===== src/rtl/hz_tick_ctrl_if.sv =====
// hz_tick_ctrl_if: config, sequence control and tick outputs of the Hz tick controller
interface hz_tick_ctrl_if #(
    parameter int DIV_W = 32,
    parameter int CNT_W = 16
);
    logic             cfg_we;
    logic [DIV_W-1:0] cfg_div;
    logic [CNT_W-1:0] cfg_count;
    logic             cfg_mode;
    logic             start;
    logic             stop;
    logic             tick;
    logic             outclk;
    logic             busy;
    logic             done;
    logic [CNT_W-1:0] ticks_left;
    modport master (
        output cfg_we, cfg_div, cfg_count, cfg_mode, start, stop,
        input  tick, outclk, busy, done, ticks_left
    );
    modport slave (
        input  cfg_we, cfg_div, cfg_count, cfg_mode, start, stop,
        output tick, outclk, busy, done, ticks_left
    );
endinterface


===== src/rtl/hz_tick_ctrl.sv =====
// hz_tick_ctrl: programmable tick enable and slow square wave, burst or continuous
module hz_tick_ctrl #(
    parameter int          DIV_W       = 32,
    parameter int          CNT_W       = 16,
    parameter int unsigned DEFAULT_DIV = 25000000
) (
    input logic          clk,
    input logic          reset,
    hz_tick_ctrl_if.slave bus
);
    localparam logic [1:0] IDLE = 2'd0, RUN = 2'd1, DONE = 2'd2;
    logic [1:0]       state;
    logic [DIV_W-1:0] div_reg, phase, d_eff;
    logic [CNT_W-1:0] count_reg, n_eff, ticks_left;
    logic             mode_reg, m_eff, tick, outclk, done;
    // a same-edge config write is what the start uses
    assign d_eff = bus.cfg_we ? (bus.cfg_div < DIV_W'(2) ? DIV_W'(2) : bus.cfg_div) : div_reg;
    assign n_eff = bus.cfg_we ? bus.cfg_count : count_reg;
    assign m_eff = bus.cfg_we ? bus.cfg_mode : mode_reg;
    always_ff @(posedge clk) begin
        if (reset) begin
            state      <= IDLE;
            div_reg    <= DIV_W'(DEFAULT_DIV);
            count_reg  <= CNT_W'(1);
            mode_reg   <= 1'b0;
            phase      <= '0;
            tick       <= 1'b0;
            outclk     <= 1'b0;
            done       <= 1'b0;
            ticks_left <= '0;
        end else begin
            tick <= 1'b0;
            done <= 1'b0;
            case (state)
                IDLE: begin
                    outclk <= 1'b0;
                    if (bus.cfg_we) begin
                        div_reg   <= d_eff;
                        count_reg <= n_eff;
                        mode_reg  <= m_eff;
                    end
                    if (bus.start && !bus.stop) begin
                        phase      <= d_eff - DIV_W'(1);
                        ticks_left <= n_eff;
                        state      <= (!m_eff && n_eff == '0) ? DONE : RUN;
                        done       <= !m_eff && n_eff == '0;
                    end
                end
                RUN: begin
                    if (bus.stop) begin
                        state      <= IDLE;
                        outclk     <= 1'b0;
                        ticks_left <= '0;
                    end else if (!mode_reg && ticks_left == '0) begin
                        state <= DONE;
                        done  <= 1'b1;
                    end else if (phase == '0) begin
                        phase  <= div_reg - DIV_W'(1);
                        tick   <= 1'b1;
                        outclk <= ~outclk;
                        if (!mode_reg) ticks_left <= ticks_left - CNT_W'(1);
                    end else begin
                        phase <= phase - DIV_W'(1);
                    end
                end
                default: begin
                    state      <= IDLE;
                    outclk     <= 1'b0;
                    ticks_left <= '0;
                end
            endcase
        end
    end
    assign bus.tick       = tick;
    assign bus.outclk     = outclk;
    assign bus.busy       = state != IDLE;
    assign bus.done       = done;
    assign bus.ticks_left = ticks_left;
endmodule

===== src/flat_wrapper.sv =====
// flat-port wrapper written by rule: the top's interface ports become plain ports
module hz_tick_ctrl_flat 
#(
    parameter int          DIV_W       = 32,
    parameter int          CNT_W       = 16,
    parameter int unsigned DEFAULT_DIV = 25000000
)
  (clk, reset, bus_cfg_we, bus_cfg_div, bus_cfg_count, bus_cfg_mode, bus_start, bus_stop, bus_tick, bus_outclk, bus_busy, bus_done, bus_ticks_left);
  hz_tick_ctrl_if #(.DIV_W(DIV_W), .CNT_W(CNT_W)) bus_i ();
  input logic clk;
  input logic reset;
  input wire logic [$bits(bus_i.cfg_we)-1:0] bus_cfg_we;
  input wire logic [$bits(bus_i.cfg_div)-1:0] bus_cfg_div;
  input wire logic [$bits(bus_i.cfg_count)-1:0] bus_cfg_count;
  input wire logic [$bits(bus_i.cfg_mode)-1:0] bus_cfg_mode;
  input wire logic [$bits(bus_i.start)-1:0] bus_start;
  input wire logic [$bits(bus_i.stop)-1:0] bus_stop;
  output wire logic [$bits(bus_i.tick)-1:0] bus_tick;
  output wire logic [$bits(bus_i.outclk)-1:0] bus_outclk;
  output wire logic [$bits(bus_i.busy)-1:0] bus_busy;
  output wire logic [$bits(bus_i.done)-1:0] bus_done;
  output wire logic [$bits(bus_i.ticks_left)-1:0] bus_ticks_left;
  assign bus_i.cfg_we = bus_cfg_we;
  assign bus_i.cfg_div = bus_cfg_div;
  assign bus_i.cfg_count = bus_cfg_count;
  assign bus_i.cfg_mode = bus_cfg_mode;
  assign bus_i.start = bus_start;
  assign bus_i.stop = bus_stop;
  assign bus_tick = bus_i.tick;
  assign bus_outclk = bus_i.outclk;
  assign bus_busy = bus_i.busy;
  assign bus_done = bus_i.done;
  assign bus_ticks_left = bus_i.ticks_left;
  hz_tick_ctrl #(.DIV_W(DIV_W), .CNT_W(CNT_W), .DEFAULT_DIV(DEFAULT_DIV)) u_core (.clk(clk), .reset(reset), .bus(bus_i));
endmodule

===== config.mk =====
export PLATFORM = asap7
export DESIGN_NAME = hz_tick_ctrl_flat
export DESIGN_NICKNAME = d
export VERILOG_FILES = /design/src/rtl/hz_tick_ctrl_if.sv /design/src/rtl/hz_tick_ctrl.sv /design/src/flat_wrapper.sv
export SDC_FILE = /design/constraint.sdc
export NUM_CORES = 1
export LEC_CHECK = 0
export BUFFER_PORTS_ARGS = -buffer_cell BUFx2_ASAP7_75t_R
export CORE_ASPECT_RATIO = 0.75
export CORE_MARGIN = 1.2
export CORE_UTILIZATION = 45
export CORNER = BC
export CTS_BUF_LIST = BUFx16f_ASAP7_75t_R
export DETAILED_ROUTE_END_ITERATION = 12
export PLACE_DENSITY = 0.67
export SETUP_SLACK_MARGIN = 40.0
export SYNTH_ARGS = -nofsm -noshare
export SYNTH_HDL_FRONTEND = slang
export SYNTH_SLANG_ARGS = --single-unit
export TNS_END_PERCENT = 5

===== constraint.sdc =====
# times in ps, capacitances in fF
create_clock -name clk -period 260 [get_ports clk]
set_input_delay 52 -clock clk [delete_from_list [all_inputs] [get_ports clk]]
set_output_delay 52 -clock clk [all_outputs]
set_load 2 [all_outputs]

After elaboration in Yosys (flattened, before gate mapping):

Cells that the tools add are included.

* register bits after elaboration: 102
* word-level logic and storage cells: 69
* output and inout port bits: 20
* input bits: 54

* reductions and logical operators: 19
* order comparisons: 1
* multiplexer cells: 25
* equal/unequal tests: 8
* bitwise gates (word level): 3
* add/sub/neg operators: 4

Operator list (count)
* $mux 32: 6
* $mux 16: 6
* $sub 32x1->32 const B: 3
* $pmux 32 s2: 1
* $logic_not 16->1: 2
* $logic_not 32->1: 1
* $lt 32x2->1 const B: 1
* $pmux 16 s2: 1
* $sub 16x1->16 const B: 1
* $mux 2: 4
* $reduce_and 4->1: 2
* $ne 3x2->1 const B: 2
* $ne 3x3->1 const B: 2
* $reduce_and 2->1: 3
* $mux 1: 5
* $ne 2x2->1 const B: 2
* $pmux 2 s2: 1
* $reduce_bool 2->1: 2
* $reduce_or 4->1: 1
* $logic_and 1x1->1: 3
* $logic_not 1->1: 3
* $not 1->1: 3
* $reduce_or 3->1: 1
* $eq 2x1->1 const B: 1
* other kinds (3): 3

Longest topological paths before layout:

Gate-level depths: netlist of the first run.

* depth in word-level cells: 6
* mapped depth: 11
* gate-level depth less buffers: 8

Least setup slack after synthesis of the first run:

OpenSTA, ideal clock, no wires.

* kind: input port to flip-flop
* from: input bus_cfg_div[9]
* to: register u_core.phase[30]
* path slack: -27.5 ps
* data required time: 244.9 ps
* buffers on the path: 1
* stages on the path: 9
* arrival: 272.4 ps
* setup time: 15.1 ps
* path through: OR4x1 -> OR5x1 -> OR4x1 -> AOI221x1 -> OA211x2 -> AND5x2 -> BUFx6f -> AND5x1 -> AO211x2

* cells in the longest elaborated chain, start to end: 6

RTL lines
* start, declared: line flat_wrapper.sv:13 `input wire logic [$bits(bus_i.cfg_div)-1:0] bus_cfg_div;`
* $lt 32x2->1: line hz_tick_ctrl.sv:17 `assign d_eff = bus.cfg_we ? (bus.cfg_div < DIV_W'(2) ? DIV_W'(2) : bus.cfg_div) : div_reg;`
* $mux 32 (*) (2 in a row): line hz_tick_ctrl.sv:17
* $sub 32x1->32 (*): line hz_tick_ctrl.sv:43 `phase <= d_eff - DIV_W'(1);`
* $mux 32 (*): line hz_tick_ctrl.sv:42 `if (bus.start && !bus.stop) begin`
* $pmux 32 s2 (*): line hz_tick_ctrl.sv:34 `case (state)`
* end signal, assigned: line hz_tick_ctrl.sv:43
* end signal, assigned: line hz_tick_ctrl.sv:58 `phase <= div_reg - DIV_W'(1);`
* end signal, assigned: line hz_tick_ctrl.sv:63 `phase <= phase - DIV_W'(1);`
* end, declared: line hz_tick_ctrl.sv:13 `logic [DIV_W-1:0] div_reg, phase, d_eff;`

Mark *: on every way between the ends. The rest lies on a longest branch, timed or not. The select of a mux whose other input is x is not followed.
A chain may end at the register's enable or synchronous reset.

Final worst setup path of the first run:

* from: register u_core.phase[21]
* to: register u_core.phase[25]

* cells in the longest elaborated chain, start to end: 5
* elaborated cells on any way between the ends: 6
* classes of those cells: add/sub (1); mux (4); reduce/logical (1)

RTL lines
* $sub 32x1->32 / $logic_not 32->1 (equally long branches): line hz_tick_ctrl.sv:63, hz_tick_ctrl.sv:57
* $mux 32 (*): line hz_tick_ctrl.sv:57 `end else if (phase == '0) begin`
* $mux 32 (*): line hz_tick_ctrl.sv:54 `end else if (!mode_reg && ticks_left == '0) begin`
* $mux 32 (*): line hz_tick_ctrl.sv:50 `if (bus.stop) begin`
* $pmux 32 s2 (*): line hz_tick_ctrl.sv:34

Marked as above.

==> impl_results.md, run 1 <==
- Post-route DRC: 0
- Vias in the first global route: 8077
- Grt ovf: 0
- Sink Count: 102
- Most common cell after layout, fill and taps aside: BUFx3
- I/O pins: 74
- Layout area overhead: 28.1%
- Yosys cell types: 39
- Total Wirelength: 2820 um
- Failing checks: negative setup slack
- Final Cycle Share: 108%
- WL per Instance: 2.44 um
- Worst path required time: 293 ps
- Maximum fanout along the worst path: 8
- Largest net degree at the start of global routing: 56
- Drt via density: 8.07
- Effective utilization at floorplan: 46.5%
- Seq/Total Area, Yosys: 29.0%
- Final Slew Violations: 0
- Clock-pin slew on the worst setup and hold paths: 14 ps
- Critical path class: flop to flop
- Syn Nets: 892
- Hold Crit Depth: 3
- IO buf count: 73
- Share of layout cells above drive strength 1: 44.1%
- Achievable Freq: 3.58 GHz
- Synth Instances: 838
- Core Footprint: 221 um2
- Pre-CTS setup slack: -50.7 ps
- Synthesized cell area: 103 um2
- Cell Pwr Density: 15300 nW/um2
- CTS Hold Bufs: 0
- Yosys reg bits: 102
- Critical Path AT: 313 ps
- # setup viols final: 43
- Critical path endpoint category: flop
- Peak VDD IR: 0.00588 V
- Hold_ws: 28.5 ps
- Unrepaired setup endpoints after global routing: yes
- First-pass GRT wire length: 4300 um
- Worst reg2reg startpoint: u_core.phase[21]
- N_diodes: 0
- Period minus WS final: 280 ps
- Fin worst setup slack: -19.6 ps
- Post-DRT Antenna Nets: 0
- Setup crit start kind: flop
- Die height: 15.5 um
- DRT iter0 DRCs: 250
- RD Place Congestion: 0.610
- Setup TNS: -480 ps
- Slew margin rel.: 49.7%
- Outcome: finished, violations left
- Row cnt: 47
- R2R cell count: 10
- Worst hold endpoint: u_core.div_reg[0]
- YS warnings: 1
- Chip width: 19.8 um
- Worst Clk Skew: 4.11 ps
- Core Util, Final: 59.5%
- Avg Cell Area, Syn: 0.122 um2
- Clock latency on the worst-skew pair: 41 ps
- Final hold viol count: 0
- HPWL after DPL: 2160 um
- # Max-Cap Violations: 0
- Clock buffer depth: 2
- Lkg Pwr: 89.7 nW
- Overall Global Routing Usage: 10.9%
- DIE AREA: 307 um2
- FF-to-FF End: u_core.phase[25]
- Iteration count of the initial detailed-routing pass: 4
- Least-Margin Pin Slew: 161 ps
- R2r setup slk: -20 ps
- CTS tree: done
- Nets: 1114
- Via count: 9355
- HP Start: bus_cfg_div[0]
- Clock H-tree levels: 3
- Leading cell types in the layout, fill and taps excluded: BUFx3 (162), DFFHQNx1 (101), NAND2x1 (81), AO21x1 (78), BUFx2 (72)
- Clock root buffer: BUFx16f
- Total CTS buffers: 9
- Worst hold path type: input pin to flop
==> what timing repair did <==
action	CTS	global route
setup endpoints to repair	91	80
setup buffers	2	2
cloned	0	1
resized for setup	39	21
pin swaps	21	30
==> where the power goes <==
part | leakage (nW) | total, mW | internal [mW] | switching (mW)
combinational | 70.2 | 0.717 | 0.384 | 0.333
clock | 3.35 | 0.591 | 0.330 | 0.261
sequential | 16.2 | 0.702 | 0.659 | 0.0428
==> logic make-up after synthesis <==
family	after synthesis	synth area share, %
xor gates and xnor gates	16	2.57
and+or+nand+nor	326	29.8
DFF	102	29.0
buffers and inverters	119	7.49
AOI/OAI and AO/OA	275	31.2
==> per-stage QoR <==
stage | total power, mW | cells | area (um2)
6_report | 2.01 | 1159 | 131
5_1_grt | 2.06 | 1159 | 131
4_1_cts | 2.00 | 1156 | 130
3_5_place_dp | 1.40 | 1138 | 125
3_3_place_gp | 1.40 | 1138 | 125
2_1_floorplan | 1.18 | 838 | 103
==> synthesized netlist by cell type, drive strengths merged <==
library cell	instances	share of area (%)
AND2	30	2.6
AND3	43	3.7
AND4	30	3.0
AND5	14	1.9
AO21	79	6.7
AO211	1	0.23
AO22	7	0.90
AO221	11	1.6
AO32	13	1.5
AOI21	26	3.0
AOI211	1	0.17
AOI22	4	0.57
AOI221	18	3.6
BUF	69	5.3
DFFHQN	102	29
INV	50	2.2
NAND2	90	7.8
NAND3	2	0.31
NOR2	43	3.7
OA21	32	3.2
OA211	66	7.5
OA22	7	1.0
OA222	1	0.17
OA31	1	0.21
OAI21	8	0.91
OR2	4	0.34
OR3	44	3.8
OR4	13	1.3
OR5	13	1.5
XNOR2	12	1.9
XOR2	4	0.63
==> per-layer routing <==
layer / routed length, um / GRT usage, % / vias to the layer above
M1: - / - / 3540
M2: 1200 / 30.3 / 5046
M3: 1180 / 18.6 / 716
M4: 409 / 3.35 / 53
M5: 40 / 1.25 / 0
M6: 0 / 0 / 0
M7: 0 / 0 / -
==> cell type report <==
| cell class | instances | area [um2] |
|---|---|---|
| clock buffer | 9 | 2.89 |
| clock inverter | 7 | 0.991 |
| fill | 1148 | 89.3 |
| inverter | 50 | 2.32 |
| multi-input combinational | 617 | 66.1 |
| sequential | 102 | 29.8 |
| tap | 94 | 2.74 |
| timing repair buffer | 280 | 26.6 |
==> worst max path at each step <==
| stage | from | to | slack, ps | depth (start not counted) |
|---|---|---|---|---|
| after global placement | bus_cfg_div[28] | u_core.phase[17] | -48 | 10 |
| final | u_core.phase[21] | u_core.phase[25] | -20 | 10 |
| after global routing | u_core.phase[5] | u_core.phase[25] | -24 | 10 |
| after detailed placement | bus_cfg_div[18] | u_core.phase[17] | -51 | 10 |
| after floorplan | bus_cfg_div[2] | u_core.phase[28] | -19 | 9 |
| after CTS | u_core.phase[2] | u_core.phase[18] | -18 | 10 |
==> worst max-delay path, cell delays in order, from the launching register on <==
cell      delay [ps]
DFFHQNx1          41
AND4x1            21
NAND2x1           14
BUFx3             18
OR5x1             19
AND4x1            26
AND3x2            26
AND5x2            40
BUFx6f            18
AND5x1            28
AO221x1           16
(Power assumes the default switching activity.)
==> run 2, diff against run 1 <==
==> constraint.sdc (replaced) <==
# times in ps, capacitances in fF
create_clock -name clk -period 260 [get_ports clk]
set_input_delay 39 -clock clk [delete_from_list [all_inputs] [get_ports clk]]
set_output_delay 39 -clock clk [all_outputs]
set_load 2 [all_outputs]
==> run 2 against run 1 <==
  * The flow still finishes with violations (negative setup slack)
  * Critical path depth is 1 lower
  * Non-clock buffer count is 23 lower
  * Global-route usage hardly changed
  * Largest cell class unchanged
==> impl_results.md, run 2 (synthesis gave the netlist of run 1 again) <==
- Outcome: finished, violations left
- Failing checks: negative setup slack
- # Max-Cap Violations: 0
- Worst path required time: 285 ps
- Sequential cell area: 29.8 um2
- Final Slew Violations: 0
- Grt ovf: 0
- Critical Path AT: 307 ps
- Post-DRT Antenna Nets: 0
- Final Cycle Share: 108%
- DIE AREA: 307 um2
- Clock buffer depth: 2
- Clock latency on the worst-skew pair: 41 ps
- Effective utilization at floorplan: 46.5%
- HPWL after DPL: 2130 um
- FF-to-FF End: u_core.phase[16]
- Worst hold endpoint: u_core.div_reg[0]
- Most common cell after layout, fill and taps aside: BUFx3
- Cells after DPL: 1114
- Lkg Pwr: 85.8 nW
- Tot Pwr: 1.97 mW
- # setup viols final: 35
- I/O pins: 74
- Achievable Freq: 3.55 GHz
- Overall Global Routing Usage: 11.0%
- Leading cell types in the layout, fill and taps excluded: BUFx3 (154), DFFHQNx1 (101), NAND2x1 (85), AO21x1 (78), BUFx2 (72)
- Sink Count: 102
- CTS tree: done
- Area occupied by multi-input gates: 66.3 um2
- R2r setup slk: -21 ps
- Die height: 15.5 um
- Period minus WS final: 281 ps
- Setup crit start kind: flop
- Layout area overhead: 24.7%
- Critical path endpoint category: flop
- Unrepaired setup endpoints after global routing: yes
- First-pass GRT wire length: 4310 um
- Via count: 9336
- Worst hold path type: input pin to flop
- Drt via density: 8.21
- HP Start: bus_cfg_div[0]
- WL per Instance: 2.47 um
- Row cnt: 47
- Total CTS buffers: 9
- Maximum fanout along the worst path: 8
- Worst reg2reg startpoint: u_core.phase[29]
- Critical path class: flop to flop
- N_diodes: 0
- Fillers: 1154
- DRT iter0 DRCs: 335
- R2R cell count: 9
- CTS Hold Bufs: 0
- Clock-pin slew on the worst setup and hold paths: 12 ps
- Final hold viol count: 0
- Peak VDD IR: 0.00561 V
- Least-Margin Pin Slew: 147 ps
- Hold Crit Depth: 3
- Cell Pwr Density: 15400 nW/um2
- Finished Layout Cells: 1137
- Clock root buffer: BUFx16f
- Clock H-tree levels: 3
- Largest net degree at the start of global routing: 56
- Slew margin rel.: 54.1%
- Iteration count of the initial detailed-routing pass: 4
- Total Wirelength: 2810 um
- IO buf count: 73
- Core Footprint: 221 um2
- Nets: 1092
- Share of layout cells above drive strength 1: 42.6%
- Post-route DRC: 0
- Chip width: 19.8 um
- RD Place Congestion: 0.603
- Vias in the first global route: 7933
- Worst Clk Skew: 4.18 ps
- Fin worst setup slack: -21.3 ps
==> run 2: timing repair <==
action / in CTS / in global routing
setup endpoints to repair: 52 / 72
pin swaps: 16 / 22
resized for setup: 7 / 22
setup buffers: 6 / 0
gates cloned: 1 / 0
==> run 2: power by group <==
group	total, mW	internal (mW)	switching, mW
combinational	0.689	0.360	0.328
clock	0.582	0.327	0.255
sequential	0.703	0.659	0.0434
==> run 2: cell type report <==
class,instances,area share (%)
Tap cell,94,2.14
Timing Repair Buffer,257,18.3
Sequential cell,102,23.3
Inverter,50,1.76
Clock buffer,9,2.26
Clock inverter,7,0.399
Multi-Input combinational cell,618,51.9
==> run 2: critical path: stages (launching register included) <==
cell	delay (ps)
DFFHQNx1	41
AND4x1	29
NAND2x1	16
OR5x1	46
OA22x2	29
AND2x2	22
AND5x2	29
BUFx6f	20
AO21x1	17
AOI221x1	11
==> run 2: per-stage QoR <==
stage          TNS (ps)  hold WS [ps]  instance area [um2]  setup slack [ps]  util (%)
6_report           -380          14.8                  128             -21.3      58.0
3_3_place_gp      -1050          48.3                  123             -42.0      55.5
5_1_grt            -607          14.0                  128             -27.5      58.0
3_5_place_dp      -1111          48.7                  123             -44.4      55.5
4_1_cts            -266          12.6                  127             -13.2      57.6
2_1_floorplan      -143          41.3                  103             -11.5         -
==> run 2: layer usage <==
metal  track usage [%]  vias up  share of wire (%)  wire length (um)
M1                   -     3501                  -                 -
M2                29.9     5066                 42              1180
M3                18.3      721                 41              1160
M4                3.90       48                 15               411
M5                1.63        0                1.6                44
M6                   0        0                  0                 0
M7                   0        -                  0                 0
==> run 2: worst max-delay path by stage <==
stage                      from                to  slack [ps]  cells past startpoint
6_report       u_core.phase[29]  u_core.phase[16]         -21                      9
5_1_grt        u_core.phase[31]  u_core.phase[16]         -28                      9
4_1_cts        u_core.phase[29]  u_core.phase[21]         -13                     10
3_5_place_dp    bus_cfg_div[28]  u_core.phase[21]         -44                     10
3_3_place_gp    bus_cfg_div[28]  u_core.phase[18]         -42                     10
2_1_floorplan   u_core.phase[3]  u_core.phase[28]         -12                     10
